$ cat config.mk
export PLATFORM = ihp-sg13g2
export DESIGN_NAME = regfile_wr_arbiter
export DESIGN_NICKNAME = d
export VERILOG_FILES = /design/src/rtl/regfile_wr_arbiter_pkg.sv /design/src/rtl/regfile_wr_arbiter_rr_pick.sv /design/src/rtl/regfile_wr_arbiter.sv
export SDC_FILE = /design/constraint.sdc
export NUM_CORES = 1
export LEC_CHECK = 0
export BUFFER_PORTS_ARGS = -buffer_cell sg13g2_buf_1
export CAP_MARGIN = 30
export CORE_MARGIN = 20
export CORE_UTILIZATION = 45
export DETAILED_ROUTE_END_ITERATION = 6
export GPL_ROUTABILITY_DRIVEN = 0
export PLACE_DENSITY = 0.81
export SYNTH_ARGS = -nofsm -noshare
export SYNTH_HDL_FRONTEND = slang
export SYNTH_SLANG_ARGS = --single-unit
$ cat constraint.sdc
create_clock -name clk -period 1.74 [get_ports clk]
set_input_delay 0.087 -clock clk [delete_from_list [all_inputs] [get_ports clk]]
set_output_delay 0.087 -clock clk [all_outputs]
set_load 0.05 [all_outputs]
$ cat src/rtl/regfile_wr_arbiter_pkg.sv
// rtl/regfile_wr_arbiter_pkg.sv - shared register-bank widths and constants for the write arbiter
package regfile_wr_arbiter_pkg;

    localparam int CPU_DW    = 10;
    localparam int CPU_AW    = 3;
    localparam int CPU_NREGS = 2 ** CPU_AW;
    localparam int REG_ZERO  = 0;
    localparam int CNT_W     = 8;
    localparam logic [CNT_W-1:0] CNT_MAX = '1;

endpackage

$ cat src/rtl/regfile_wr_arbiter_rr_pick.sv
// rtl/regfile_wr_arbiter_rr_pick.sv - combinational round-robin pick starting at ptr
module rr_pick #(
    parameter int NREQ = 3,
    parameter int PW   = 2
) (
    input  logic [NREQ-1:0] elig,
    input  logic [PW-1:0]   ptr,
    output logic [NREQ-1:0] win_oh,
    output logic [PW-1:0]   win_idx,
    output logic            win_valid
);

    always_comb begin
        int j;
        j         = 0;
        win_oh    = '0;
        win_idx   = '0;
        win_valid = 1'b0;
        for (int k = 0; k < NREQ; k++) begin
            j = (int'(ptr) + k) % NREQ;
            if (!win_valid && elig[j]) begin
                win_valid = 1'b1;
                win_idx   = PW'(j);
                win_oh[j] = 1'b1;
            end
        end
    end

endmodule

$ cat src/rtl/regfile_wr_arbiter.sv
// rtl/regfile_wr_arbiter.sv - round-robin arbiter for the single register-bank write port
module regfile_wr_arbiter
    import regfile_wr_arbiter_pkg::*;
#(
    parameter int NREQ     = 3,
    parameter int DW       = CPU_DW,
    parameter int AW       = CPU_AW,
    parameter int ZERO_REG = 1
) (
    input  logic                 clk,
    input  logic                 rst,
    input  logic [NREQ-1:0]      req,
    input  logic [NREQ*AW-1:0]   req_addr,
    input  logic [NREQ*DW-1:0]   req_data,
    output logic [NREQ-1:0]      gnt,
    output logic [2**AW-1:0]     rf_wen,
    output logic [DW-1:0]        rf_d,
    output logic [CNT_W-1:0]     conflict_cnt
);

    localparam int PW = (NREQ > 2) ? $clog2(NREQ) : 1;

    logic [PW-1:0]     ptr;
    logic [PW-1:0]     win_idx;
    logic [NREQ-1:0]   elig;
    logic [NREQ-1:0]   win_oh;
    logic              win_valid;
    logic [AW-1:0]     win_addr;
    logic [DW-1:0]     win_data;
    logic [2**AW-1:0]  wen_nxt;
    logic [PW-1:0]     ptr_nxt;
    logic              collide;

    // The current grantee is masked so a request held through its gnt cycle is not re-granted.
    assign elig = req & ~gnt;

    rr_pick #(
        .NREQ (NREQ),
        .PW   (PW)
    ) u_rr_pick (
        .elig      (elig),
        .ptr       (ptr),
        .win_oh    (win_oh),
        .win_idx   (win_idx),
        .win_valid (win_valid)
    );

    assign win_addr = req_addr[win_idx*AW +: AW];
    assign win_data = req_data[win_idx*DW +: DW];
    assign collide  = $countones(elig) >= 2;
    assign ptr_nxt  = (win_idx == PW'(NREQ - 1)) ? '0 : win_idx + 1'b1;

    always_comb begin
        wen_nxt = '0;
        if (win_valid && !(ZERO_REG != 0 && win_addr == AW'(REG_ZERO))) begin
            wen_nxt[win_addr] = 1'b1;
        end
    end

    always_ff @(posedge clk or negedge rst) begin
        if (!rst) begin
            gnt          <= '0;
            rf_wen       <= '0;
            rf_d         <= '0;
            conflict_cnt <= '0;
            ptr          <= '0;
        end else begin
            gnt    <= win_oh;
            rf_wen <= wen_nxt;
            if (win_valid) begin
                rf_d <= win_data;
                ptr  <= ptr_nxt;
            end
            if (collide && conflict_cnt != CNT_MAX) begin
                conflict_cnt <= conflict_cnt + 1'b1;
            end
        end
    end

endmodule

Yosys cells after proc, flatten, opt, wreduce, memory -nomap -nowiden
Cells that the tools add are included.
{"block": "totals", "register_bits": 31, "inputBits": 44, "wordCells": 73}
{"block": "classes", "eq_ne": 2, "n_div": 3, "magnitude_cmp": 9, "n_mul": 2, "bitwise_logic": 4, "n_mux": 28, "add_sub_neg": 6, "shifts": 2, "n_reduce_logical": 12}
{"op": "32-bit by 1-bit >= comparator with 1-bit output (second input constant)", "n": 3}
{"op": "32-bit by 4-bit less-than comparator with 1-bit output (second input constant)", "n": 3}
{"op": "32-bit by 3-bit remainder unit with 32-bit output (second input constant)", "n": 2}
{"op": "3-bit by 3-bit remainder unit with 32-bit output (second input constant)", "n": 1}
{"op": "30-bit by 7-bit indexed part select with 10-bit output", "n": 1}
{"op": "1-bit two-way mux", "n": 13}
{"op": "3-bit two-way mux", "n": 3}
{"op": "9-bit by 5-bit indexed part select with 3-bit output", "n": 1}
{"op": "8-bit by 1-bit adder with 8-bit output (second input constant)", "n": 1}
{"op": "1-bit logical AND", "n": 8}
{"op": "2-bit two-way mux", "n": 4}
{"op": "8-bit two-way mux", "n": 1}
{"op": "8-bit != test (second input constant)", "n": 1}
{"op": "1-bit binary-select mux with 2-bit select", "n": 3}
{"op": "1-bit demux with 2-bit select", "n": 3}
{"op": "3-bit bitwise OR", "n": 2}
{"op": "2-bit by 3-bit multiplier with 5-bit output (second input constant)", "n": 1}
{"op": "3-bit by 4-bit less-than comparator with 1-bit output (second input constant)", "n": 1}
{"op": "2-bit by 2-bit multiplier with 4-bit output (second input constant)", "n": 1}
{"op": "2-bit by 1-bit adder with 3-bit output", "n": 1}
{"op": "2-bit by 1-bit adder with 3-bit output (second input constant)", "n": 1}
{"op": "2-bit by 2-bit adder with 3-bit output (second input constant)", "n": 1}
{"op": "3-bit bitwise AND", "n": 1}
{"op": "1-bit demux with 3-bit select", "n": 1}
{"op": "other kinds (8)", "n": 10}

Depth between registers and ports, before layout
Gate-level depths: netlist of run 1.
{"block": "logic_depth", "depth_word": 19, "depth_mapped": 7, "depth_no_buf": 7}

By module
From an unflattened synthesis of run 1, not the netlist that was laid out.
{"block": "unflattened", "cells_unflattened": 152, "hier_area_um2": 2777.4}
{"mod": "regfile_wr_arbiter", "instances": 1, "area_each_um2": 2628.6, "cells_each": 137, "seq_area_each_um2": 1469.7}
{"mod": "rr_pick", "instances": 1, "area_each_um2": 148.8, "cells_each": 15, "seq_area_each_um2": 0.0}

Worst setup path after synthesis of run 1
No wires, ideal clock.
{"block": "synth_path", "path_kind": "reg2reg", "from": "register gnt[0]", "to": "register rf_wen[6]", "required_ns": 1.617, "period_less_slack_ns": 1.312, "t_arrival_ns": 1.188, "path_slack_ns": 0.428, "path_stages_with_launch": 7, "path_cell_list": "dfrbpq_1 nor2b_2 a21oi_1 a221oi_1 a221oi_1 or2_1 nor2_1"}
{"block": "synth_via", "elab_chain_len": 19}
{"element": "from (decl)", "line": "regfile_wr_arbiter.sv:15", "source": "output logic [NREQ-1:0] gnt,"}
{"element": "from (signal assigned)", "line": "regfile_wr_arbiter.sv:68", "source": "gnt <= win_oh;"}
{"element": "3-bit NOT *", "line": "regfile_wr_arbiter.sv:35", "source": "assign elig = req & ~gnt;"}
{"element": "3-bit bitwise AND *", "line": "regfile_wr_arbiter.sv:35"}
{"element": "1-bit binary-select mux with 2-bit select", "line": "regfile_wr_arbiter_rr_pick.sv:21", "source": "if (!win_valid && elig[j]) begin"}
{"element": "1-bit two-way mux (not written as such) (2 in a row)", "line": "regfile_wr_arbiter_rr_pick.sv:21"}
{"element": "1-bit two-way mux", "line": "regfile_wr_arbiter_rr_pick.sv:21"}
{"element": "1-bit zero test", "line": "regfile_wr_arbiter_rr_pick.sv:21"}
{"element": "1-bit logical AND", "line": "regfile_wr_arbiter_rr_pick.sv:21"}
{"element": "1-bit two-way mux", "line": "regfile_wr_arbiter_rr_pick.sv:21"}
{"element": "[3 not listed]"}
{"element": "2-bit by 2-bit multiplier with 4-bit output", "line": "regfile_wr_arbiter.sv:48", "source": "assign win_addr = req_addr[win_idx*AW +: AW];"}
{"element": "9-bit by 5-bit indexed part select with 3-bit output", "line": "regfile_wr_arbiter.sv:48"}
{"element": "3-bit by 4-bit less-than comparator with 1-bit output (not written as such) / 3-bit by 1-bit >= comparator with 1-bit output (equally long branches)", "line": "regfile_wr_arbiter.sv:56", "source": "wen_nxt[win_addr] = 1'b1;"}
{"element": "1-bit logical AND (not written as such)", "line": "regfile_wr_arbiter.sv:56"}
{"element": "1-bit two-way mux (not written as such)", "line": "regfile_wr_arbiter.sv:56"}
{"element": "1-bit demux with 3-bit select", "line": "regfile_wr_arbiter.sv:56"}
{"element": "8-bit two-way mux *", "line": "regfile_wr_arbiter.sv:55", "source": "if (win_valid && !(ZERO_REG != 0 && win_addr == AW'(REG_ZERO))) begin"}
{"element": "via wen_nxt[6]", "line": "regfile_wr_arbiter.sv:30", "source": "logic [2**AW-1:0] wen_nxt;"}
{"element": "to (signal assigned)", "line": "regfile_wr_arbiter.sv:69", "source": "rf_wen <= wen_nxt;"}
{"element": "to (decl)", "line": "regfile_wr_arbiter.sv:16", "source": "output logic [2**AW-1:0] rf_wen,"}
The timed path passes the listed nets; every way through them passes the cells marked *. The select of a mux whose other input is x is not followed.
A chain may end at the register's enable or synchronous reset.

Worst setup path in the final report of run 1
{"block": "layout_path", "from": "register ptr[1]", "to": "register rf_wen[4]"}
{"block": "layout_via", "elab_chain_len": 18}
{"element": "from (decl)", "line": "regfile_wr_arbiter.sv:23", "source": "logic [PW-1:0] ptr;"}
{"element": "from (signal assigned)", "line": "regfile_wr_arbiter.sv:72", "source": "ptr <= ptr_nxt;"}
{"element": "branches (longest 17 deep; another with 32-bit by 3-bit remainder unit with 32-bit output)"}
{"element": "8-bit two-way mux *", "line": "regfile_wr_arbiter.sv:55"}
{"element": "via wen_nxt[4]", "line": "regfile_wr_arbiter.sv:30"}
Mark *: on every way through the listed nets, which the timed path passes. The select of a mux whose other input is x is not followed.

==> key figures, run 1 <==
Routing
  – Final Routed Wirelength: 5611 um
  – Antenna Nets Post-Route: 0
  – DR DRC count: 0
  – Via density: 5.282
  – Drt wl/cell: 22.27 um
  – First-pass DRT Iterations: 4
  – DRT iter0 DRCs: 102
  – DR vias: 1331

Min path
  – Tightest Hold Check Type: in -> reg

Die
  – Die area: 13770 sq um
  – Die height: 117.4 um
  – # Taps: 0
  – Die width: 117.4 um
  – Starting density of the core: 0.4882
  – Core area: 5516 sq um
  – I/O pins: 73
  – # rows: 19

Global routing
  – Grt ovf: 0
  – All-layer global routing usage: 0.06030
  – Metal3 Use GR: 0.09510
  – Vias in the first global route: 1422
  – Initial antenna violation count: 0
  – Global routing's busiest layer: Metal2
  – First-pass GRT wire length: 8949 um
  – Largest net degree at the start of global routing: 9
  – Metal4 GRT Util: 0
  – Grt Metal2 use: 0.1534

Synthesis
  – Sequential area share after synthesis: 0.5458
  – Syn Inst Count: 166
  – Compound-Gate Fraction of Synth Area: 0.07342
  – Simple-Gate Fraction of Synth Area: 0.2837
  – Synth unique cells: 24
  – Fraction of synthesized cell area in xor and xnor cells: 0.03235
  – Synthesized area per cell: 16.22 sq um
  – Ys Warns: 1
  – Area leader, netlist: dfrbpq_1
  – Post-synthesis mux area share: 0.02022
  – Syn nets: 210
  – Largest family of logic cells by synthesized area: simple AND/OR/NAND/NOR gates
  – Top cells by area, synth: dfrbpq_1 (55%), nor2_1 (9.4%), nor2b_1 (4.7%), inv_1 (2.8%), nor4_1 (2.8%)
  – Share of the synthesized area in the top cell type: 0.5458
  – Synth Register Bits: 30
  – Mapped cell area: 2693 sq um

Power
  – Total net switching power: 1.028 mW
  – Net Sw Frac: 0.3588
  – Int Power: 1.837 mW
  – Leakage: 145.7 nW
  – Reg power frac: 0.497
  – VDD IR-drop max: 0.009812 V
  – Clock Power Share: 0.120
  – Comb pwr share: 0.383
  – Pwr dens: 847.3 nW/um^2

Cells and area
  – Final-stage net count: 296
  – Ant. Diodes: 0
  – Commonest non-fill, non-tap cell in the layout: buf_1
  – Share of cells above drive strength 1: 0.05159
  – Area grow syn2layout: 25.61%
  – Non-Filler Instances: 252
  – Fill count: 311
  – Most frequent cells in the layout: buf_1 (78), nor2_1 (35), dfrbpq_1 (30), inv_1 (16), nor2b_1 (14)

STA
  – Slew headroom: 0.8358
  – Unrepaired setup endpoints after global routing: no
  – Worst Max-Slew Pin Slew: 411.6 ps
  – Tmin final: 1452 ps
  – Tcrit/Tclk final: 0.8347
  – Final TNS setup: 0 ps
  – Fin Clk Skew: 3.791 ps
  – Max Transition Viols Final: 0
  – # setup viols final: 0
  – Max-fanout violation count: 0
  – Max Freq: 0.6885 GHz
  – Hold Vio Cnt, Final: 0

Worst setup path
  – Crit path DAT: 1540 ps
  – Worst Path Max Fanout: 7
  – CP endpoint kind: flip-flop
  – WP data required: 1830 ps
  – WS Path Type: reg -> reg
  – Critical Path Start Type: flip-flop

Clock network
  – CTS sink cnt: 30
  – H-tree levels: 3
  – CTS tree: done
  – Worst-path clk slew: 40 ps
  – Post-CTS setup buffer count: 0
  – Cts bufs inserted: 9
  – Worst skew pair latency: 220 ps
  – CTS Hold Bufs: 0
  – CTS resizes: 0
  – Clk buf depth: 2
  – Clk root buf: buf_4

Place
  – Post-DP HPWL: 4797 um
  – Post-Place Cells: 241
  – Port bufs: 71

Status
  – Status: completed

Flow run
  – Maxcap violations: 0
## registers in the layout, indices dropped and copies added, names as in the netlist
register,cells
rf_d,10
ptr,2
rf_wen,7
conflict_cnt,8
gnt,3
## Yosys cell counts
library cell   n
o21ai_1        4
nor3_1         5
nor2_1        35
and3_1         3
nand3_1        7
nand2b_1       5
xor2_1         2
or2_1          1
dfrbpq_1      30
and2_1         2
tielo          1
mux2_1         3
nor2b_2        2
nand4_1        1
inv_1         14
a22oi_1        2
a221oi_1       5
xnor2_1        4
nor4_1         7
nor2b_1       14
a21o_1         1
a21oi_1        6
nand2_1        7
buf_1          5
## power groups by stage
stage          Combinational, mW  Sequential, mW  Clock [mW]
2_1_floorplan              0.406            1.85           0
3_3_place_gp                1.10            1.43           0
3_5_place_dp                1.11            1.43           0
4_1_cts                     1.11            1.43       0.358
5_1_grt                     1.19            1.45       0.388
6_report                    1.10            1.42       0.345
## cell families after synthesis
| logic type | after synthesis |
|---|---|
| other | 1 |
| xor gates and xnor gates | 6 |
| and+or+nand+nor | 89 |
| AOI/OAI and AO/OA | 18 |
| muxes | 3 |
| DFF | 30 |
| buffers and inverters | 19 |
## per-layer routing
layer	up-vias	wire length, um
Metal5	-	0
Metal2	567	2863
Metal4	0	106
Metal1	744	-
Metal3	20	2641
## layout make-up
class                   instances  area [sq um]  share of cell area
tie cells                       1         7.258            0.002146
flip-flops and latches         30          1470              0.4345
repair buffers                 80         584.2              0.1727
inverters                      14         76.20             0.02253
clock buffers                   9         130.6             0.03863
multi-input cells             116          1103              0.3262
clock inverters                 2         10.89            0.003219
## final timing paths
kind	startpoint	endpoint	slack [ps]	cells after the start
min	req_data[7]	rf_d[7]	50	3
min in group asynchronous	rst	conflict_cnt[5]	170	1
max in group asynchronous	rst	rf_wen[2]	1130	3
max	ptr[1]	rf_wen[4]	290	6
max reg2reg	ptr[1]	rf_wen[4]	290	6
min reg2reg	conflict_cnt[2]	conflict_cnt[2]	300	1
## worst max-delay path, stage by stage (launching register included)
cell,delay (ps)
dfrbpq_1,210
nor2b_1,160
a22oi_1,150
a221oi_1,400
a221oi_1,210
nand2b_1,140
nor2_1,60
## per-stage QoR
step	hold WS, ps	cell area (sq um)	power (mW)	setup WS [ps]	util
CTS	35.71	3382	2.895	298.0	0.6132
floorplan	184.0	2693	2.254	428.4	-
detailed placement	263.3	3241	2.544	312.7	0.5875
global route	29.57	3382	3.027	117.3	0.6132
global placement	262.1	3241	2.528	378.8	0.5875
finish	46.72	3382	2.866	287.6	0.6132
(Power assumes the default switching activity.)
==> inputs of run 2 (changes only) <==
Clock period 1.74 ns to 1.4 ns, I/O delays scaled along.
==> run 2 against run 1 <==
Against the previous run: non-clock buffer count grew 4; register-to-register slack worse by 180 ps; fmax grew 12%; design area up 1.1%; core utilization rose by 0.69 points; setup slack got worse by 180 ps; sequential power grew 25%; routed wire length up 3.0%; power grew 25%; via count is 4.8% higher; sequential share of layout area down 0.48 points; clock-buffer cell count stayed put.
==> key figures, run 2 (same netlist as run 1, synthesis figures left out) <==
Status
  – Status: completed

Clock network
  – CTS Hold Bufs: 0 (unchanged)
  – Cts bufs inserted: 9 (unchanged)
  – Clk buf depth: 2 (unchanged)
  – Worst skew pair latency: 210 ps (about the same)
  – H-tree levels: 3 (unchanged)
  – CTS tree: done
  – Clk root buf: buf_4
  – CTS sink cnt: 30 (unchanged)
  – Worst-path clk slew: 40 ps (about the same)

Die
  – I/O pins: 73 (unchanged)
  – Core area: 5516 sq um (unchanged)
  – Die height: 117.4 um (unchanged)
  – Die width: 117.4 um (unchanged)
  – # Taps: 0 (unchanged)
  – Starting density of the core: 0.4882 (unchanged)
  – # rows: 19 (unchanged)
  – Die area: 13770 sq um (unchanged)

Place
  – Post-DP HPWL: 4779 um (-0.36%)
  – Setup WS pre-CTS: 52.15 ps (-260.6 ps)
  – Post-Place Cells: 244 (+1.2%)
  – Port bufs: 71 (unchanged)
  – Placed cell area: 3260 sq um (+0.62%)

Routing
  – DRT iter0 DRCs: 94 (-7.8%)
  – DR vias: 1395 (+4.8%)
  – Final Routed Wirelength: 5782 um (+3.0%)
  – Via density: 5.449 (+3.2%)
  – First-pass DRT Iterations: 4 (unchanged)
  – Antenna Nets Post-Route: 0 (unchanged)
  – Drt wl/cell: 22.59 um (+1.4%)
  – DR DRC count: 0 (unchanged)

STA
  – Tmin final: 1294 ps (-158.2 ps)
  – Max-fanout violation count: 0 (unchanged)
  – Final TNS setup: 0 ps (unchanged)
  – Final setup margin: 105.8 ps (-181.8 ps)
  – Max Transition Viols Final: 0 (unchanged)
  – Final hold slack: 36.24 ps (-10.48 ps)
  – Max Freq: 0.7727 GHz (+12%)
  – Worst Max-Slew Pin Slew: 286.7 ps (-124.9 ps)
  – Fin Clk Skew: 4.226 ps (+0.4353 ps)
  – Slew headroom: 0.8857 (+0.04981)
  – # setup viols final: 0 (unchanged)
  – Tcrit/Tclk final: 0.9244 (+0.08971)
  – Hold Vio Cnt, Final: 0 (unchanged)

Power
  – Pwr dens: 1051 nW/um^2 (+24%)
  – Leakage: 145.9 nW (+0.19%)
  – Total power: 3.596 mW (+25%)
  – VDD IR-drop max: 0.01297 V (+32%)

Worst setup path
  – Crit path DAT: 1380 ps (-160 ps)
  – CP endpoint kind: flip-flop
  – Worst path bufs/invs: 1 (+1)
  – Slowest cell on the critical path: dfrbpq_1
  – Worst Path Max Fanout: 7 (unchanged)
  – CP most frequent cell: a221oi_1
  – Crit path max-delay family: compound AO/OA/AOI/OAI gates
  – WS Path Type: reg -> reg
  – Critical Path Start Type: flip-flop
  – Critical-path cell list: nor2b_1 > a22oi_1 > a221oi_1 > buf_1 > a221oi_1 > or2_1 > nor2_1
  – Crit-path max cell delay: 210 ps (-190 ps)
  – WP data required: 1480 ps (-350 ps)

Cells and area
  – Area grow syn2layout: 27.02%
  – Share of cells above drive strength 1: 0.05859 (+0.007006)
  – Non-Filler Instances: 256 (+1.6%)
  – Max reg flops: 10 (unchanged)
  – Top reg by flops: rf_d
  – Reg area: 1470 sq um (unchanged)
  – Design Area, Final: 3420 sq um (+1.1%)
  – Layout Utilization: 0.6201 (+0.006908)
  – Final-stage net count: 300 (+1.4%)
  – Most frequent cells in the layout: buf_1 (83), nor2_1 (35), dfrbpq_1 (30), inv_1 (15), nor2b_1 (14)
  – Ant. Diodes: 0 (unchanged)
  – Fill count: 295 (-5.1%)
  – Largest regs: rf_d x10, conflict_cnt x8, rf_wen x7
  – Area of the multi-input gates: 1112 sq um (+0.82%)
  – Commonest non-fill, non-tap cell in the layout: buf_1

Global routing
  – Largest net degree at the start of global routing: 9 (unchanged)
  – First-pass GRT wire length: 8820 um (-1.4%)
  – Initial antenna violation count: 0 (unchanged)
  – Grt ovf: 0 (unchanged)
  – Vias in the first global route: 1401 (-1.5%)
  – All-layer global routing usage: 0.05868 (-0.001624)

Flow run
  – Maxcap violations: 0 (unchanged)

Min path
  – Tightest Hold Check Type: in -> reg
[run 2: changes by cell type in the layout (fill, tap and decap cells not counted)]
| cell | delta |
|---|---|
| nand2_1 | -1 |
| buf_1 | +5 |
| nand2_2 | +1 |
| a21oi_1 | -1 |
| inv_2 | +1 |
| inv_1 | -1 |
| a21oi_2 | +1 |
| buf_2 | -1 |
[run 2: worst paths after layout]
check | startpoint | slack [ps] | to | cells after the start
min in group asynchronous | rst | 60 | rf_d[7] | 1
min | req_data[6] | 40 | rf_d[6] | 3
max | ptr[1] | 110 | rf_wen[2] | 7
max reg2reg | ptr[1] | 110 | rf_wen[2] | 7
max in group asynchronous | rst | 870 | rf_d[3] | 3
min reg2reg | conflict_cnt[2] | 290 | conflict_cnt[2] | 1
[run 2: final cells by class]
cell class                      count  area share
Clock inverter                      2    0.003183
Sequential cell                    30      0.4297
Inverter                           14     0.02281
Clock buffer                        9     0.03820
Multi-Input combinational cell    116      0.3252
Tie cell                            1    0.002122
Timing Repair Buffer               84      0.1788
[run 2: what timing repair did]
item | CTS | global route
setup buffers | 0 | 1
setup endpoints to repair | 0 | 7
endpoints found under the hold margin | 0 | 0
gates resized for setup | 0 | 3
[run 2: where the power goes]
| group | internal, mW | switching, mW |
|---|---|---|
| sequential | 1.64 | 0.135 |
| clock | 0.238 | 0.187 |
| combinational | 0.417 | 0.983 |
| total | 2.29 | 1.30 |
[run 2: per-layer routing]
metal,up-vias,global-route usage,wire length (um),share of wire
Metal1,753,-,-,-
Metal2,611,0.1408,2947,0.51
Metal3,31,0.09897,2737,0.47
Metal4,0,0,97,0.017
Metal5,-,0,0,0
[run 2: tightest hold or removal path, stage by stage]
cell	delay [ps]
buf_1	50
nor2b_1	50
nor4_1	40
==> inputs of run 3 (changes only) <==
Settings changed: CORE_ASPECT_RATIO from default to 1.75, CORE_UTILIZATION 45 to 31, PLACE_DENSITY 0.81 to 0.6.
==> run 3 against run 2 <==
Against the previous run: first-iteration DRC count shrank 49%; design area grew 0.27%; via count shrank 7.2%; sequential share of layout area shrank 0.11 points; worst hold slack lost 11 ps; routed wire length grew 8.3%; clock skew grew 1.0 ps; clock-buffer cell count is the same; setup slack gained 23 ps; core utilization shrank 20 points; power is essentially flat; critical path type unchanged.
==> key figures, run 3 (same netlist as run 1, synthesis figures left out) <==
Clock network
  – Worst-path clk slew: 40 ps (about the same)
  – Cts bufs inserted: 9 (unchanged)
  – Clk buf depth: 2 (unchanged)
  – Worst skew pair latency: 220 ps (about the same)
  – CTS Hold Bufs: 0 (unchanged)
  – Clk root buf: buf_4
  – Post-CTS setup buffer count: 0 (unchanged)
  – CTS resizes: 0 (unchanged)
  – CTS tree: done
  – CTS sink cnt: 30 (unchanged)
  – H-tree levels: 3 (unchanged)

Cells and area
  – Final-stage net count: 303 (+1.0%)
  – Area grow syn2layout: 27.36%
  – Fill count: 536 (+82%)
  – Ant. Diodes: 0 (unchanged)
  – Share of cells above drive strength 1: 0.04247 (-0.01612)
  – Max reg flops: 10 (unchanged)
  – Commonest non-fill, non-tap cell in the layout: buf_1
  – Most frequent cells in the layout: buf_1 (87), nor2_1 (35), dfrbpq_1 (30), inv_1 (16), nor2b_1 (14)
  – Largest regs: rf_d x10, conflict_cnt x8, rf_wen x7
  – Top reg by flops: rf_d

Die
  – Die height: 163.3 um (+39%)
  – Die area: 18040 sq um (+31%)
  – Starting density of the core: 0.3279 (-0.1603)
  – I/O pins: 73 (unchanged)
  – Core area: 8212 sq um (+49%)
  – # rows: 31 (+12)
  – Die width: 110.5 um (-5.9%)
  – # Taps: 0 (unchanged)

STA
  – Worst Max-Slew Pin Slew: 252.5 ps (-34.20 ps)
  – Max-fanout violation count: 0 (unchanged)
  – Final TNS setup: 0 ps (unchanged)
  – Slew headroom: 0.8993 (+0.01364)
  – # setup viols final: 0 (unchanged)
  – Unrepaired setup endpoints after global routing: no
  – Max Freq: 0.7868 GHz (+1.8%)
  – Fin Clk Skew: 5.222 ps (+0.9962 ps)
  – Max Transition Viols Final: 0 (unchanged)
  – Tcrit/Tclk final: 0.9078 (-0.01663)
  – Tmin final: 1271 ps (-23.29 ps)
  – Hold Vio Cnt, Final: 0 (unchanged)
  – Final hold slack: 24.84 ps (-11.40 ps)

Worst setup path
  – Worst path bufs/invs: 1 (unchanged)
  – CP most frequent cell: a221oi_1
  – Worst R2R Setup Slack: 130 ps (+20 ps)
  – Crit path max-delay family: compound AO/OA/AOI/OAI gates
  – Critical Path Start Type: flip-flop
  – Reg-to-reg endpoint: rf_wen[3]
  – Number of cells on the worst reg-to-reg path: 7 (unchanged)
  – Critical-path cell list: nor2b_1 > a22oi_1 > a221oi_1 > buf_1 > a221oi_1 > nand2b_1 > nor2_1
  – WP data required: 1500 ps (+20 ps)
  – WS Path Type: reg -> reg
  – Reg2reg start: ptr[1]
  – CP endpoint kind: flip-flop
  – Crit-path max cell delay: 210 ps (about the same)
  – Slowest cell on the critical path: dfrbpq_1
  – Crit path DAT: 1370 ps (about the same)
  – Worst Path Max Fanout: 6 (-1)

Min path
  – Hold worst-path end: rf_d[8]
  – Hold path cells: 3 (unchanged)
  – Hold Startpoint: req_data[8]
  – Tightest Hold Check Type: in -> reg

Status
  – Status: completed

Power
  – Pwr dens: 1048 nW/um^2 (-0.28%)
  – Leakage: 308.5 nW (+110%)
  – VDD IR-drop max: 0.006922 V (-47%)
  – Total power: 3.595 mW (about the same)

Routing
  – Drt wl/cell: 24.17 um (+7.0%)
  – First-pass DRT Iterations: 4 (unchanged)
  – Antenna Nets Post-Route: 0 (unchanged)
  – DR vias: 1295 (-7.2%)
  – DRT iter0 DRCs: 48 (-49%)
  – DR DRC count: 0 (unchanged)
  – Via density: 5.000 (-8.2%)
  – Final Routed Wirelength: 6261 um (+8.3%)

Global routing
  – Initial antenna violation count: 0 (unchanged)
  – First-pass GRT wire length: 9525 um (+8.0%)
  – Largest net degree at the start of global routing: 9 (unchanged)
  – Grt ovf: 0 (unchanged)
  – Vias in the first global route: 1411 (+0.71%)
  – All-layer global routing usage: 0.05165 (-0.007028)

Place
  – Port bufs: 71 (unchanged)
  – Post-DP HPWL: 5331 um (+12%)

Flow run
  – Maxcap violations: 0 (unchanged)
[run 3: cell type report]
class	count	area (sq um)	area share
Timing Repair Buffer	87	631.4	0.1841
Inverter	14	76.20	0.02222
Clock inverter	2	10.89	0.003175
Sequential cell	30	1470	0.4286
Tie cell	1	7.258	0.002116
Clock buffer	9	130.6	0.03810
Multi-Input combinational cell	116	1103	0.3217
[run 3: worst max path at each step]
| stage | start | endpoint | slack, ps | cells after the start |
|---|---|---|---|---|
| floorplan | gnt[0] | rf_wen[6] | 90 | 6 |
| global placement | req[1] | rf_d[4] | 210 | 8 |
| detailed placement | ptr[1] | rf_wen[4] | 160 | 7 |
| CTS | ptr[1] | rf_wen[4] | 120 | 7 |
| global route | ptr[1] | rf_d[4] | 20 | 7 |
| finish | ptr[1] | rf_wen[3] | 130 | 7 |
[run 3: worst register-to-register path, stage delays in order, from the launching register on]
cell,delay (ps)
dfrbpq_1,210
nor2b_1,160
a22oi_1,110
a221oi_1,200
buf_1,160
a221oi_1,120
nand2b_1,130
nor2_1,60
[run 3: stage by stage]
stage	cell area (sq um)	instances	utilization	setup WS, ps
3_3_place_gp	3288	248	0.4004	206.0
4_1_cts	3429	259	0.4176	117.6
5_1_grt	3429	259	0.4176	15.26
6_report	3429	259	0.4176	129.1
3_5_place_dp	3288	248	0.4004	156.1
2_1_floorplan	2693	166	-	88.42
[run 3: metal layers]
layer   vias to the layer above  global-route usage  wire length, um
Metal1                      759                   -                -
Metal2                      528              0.1483             3823
Metal3                        8             0.06938             2408
Metal4                        0                   0               28
Metal5                        -                   0                0
[run 3: report_power, final]
part / switching [mW] / internal [mW]
registers: 0.132 / 1.64
clock network: 0.197 / 0.238
logic: 0.969 / 0.423
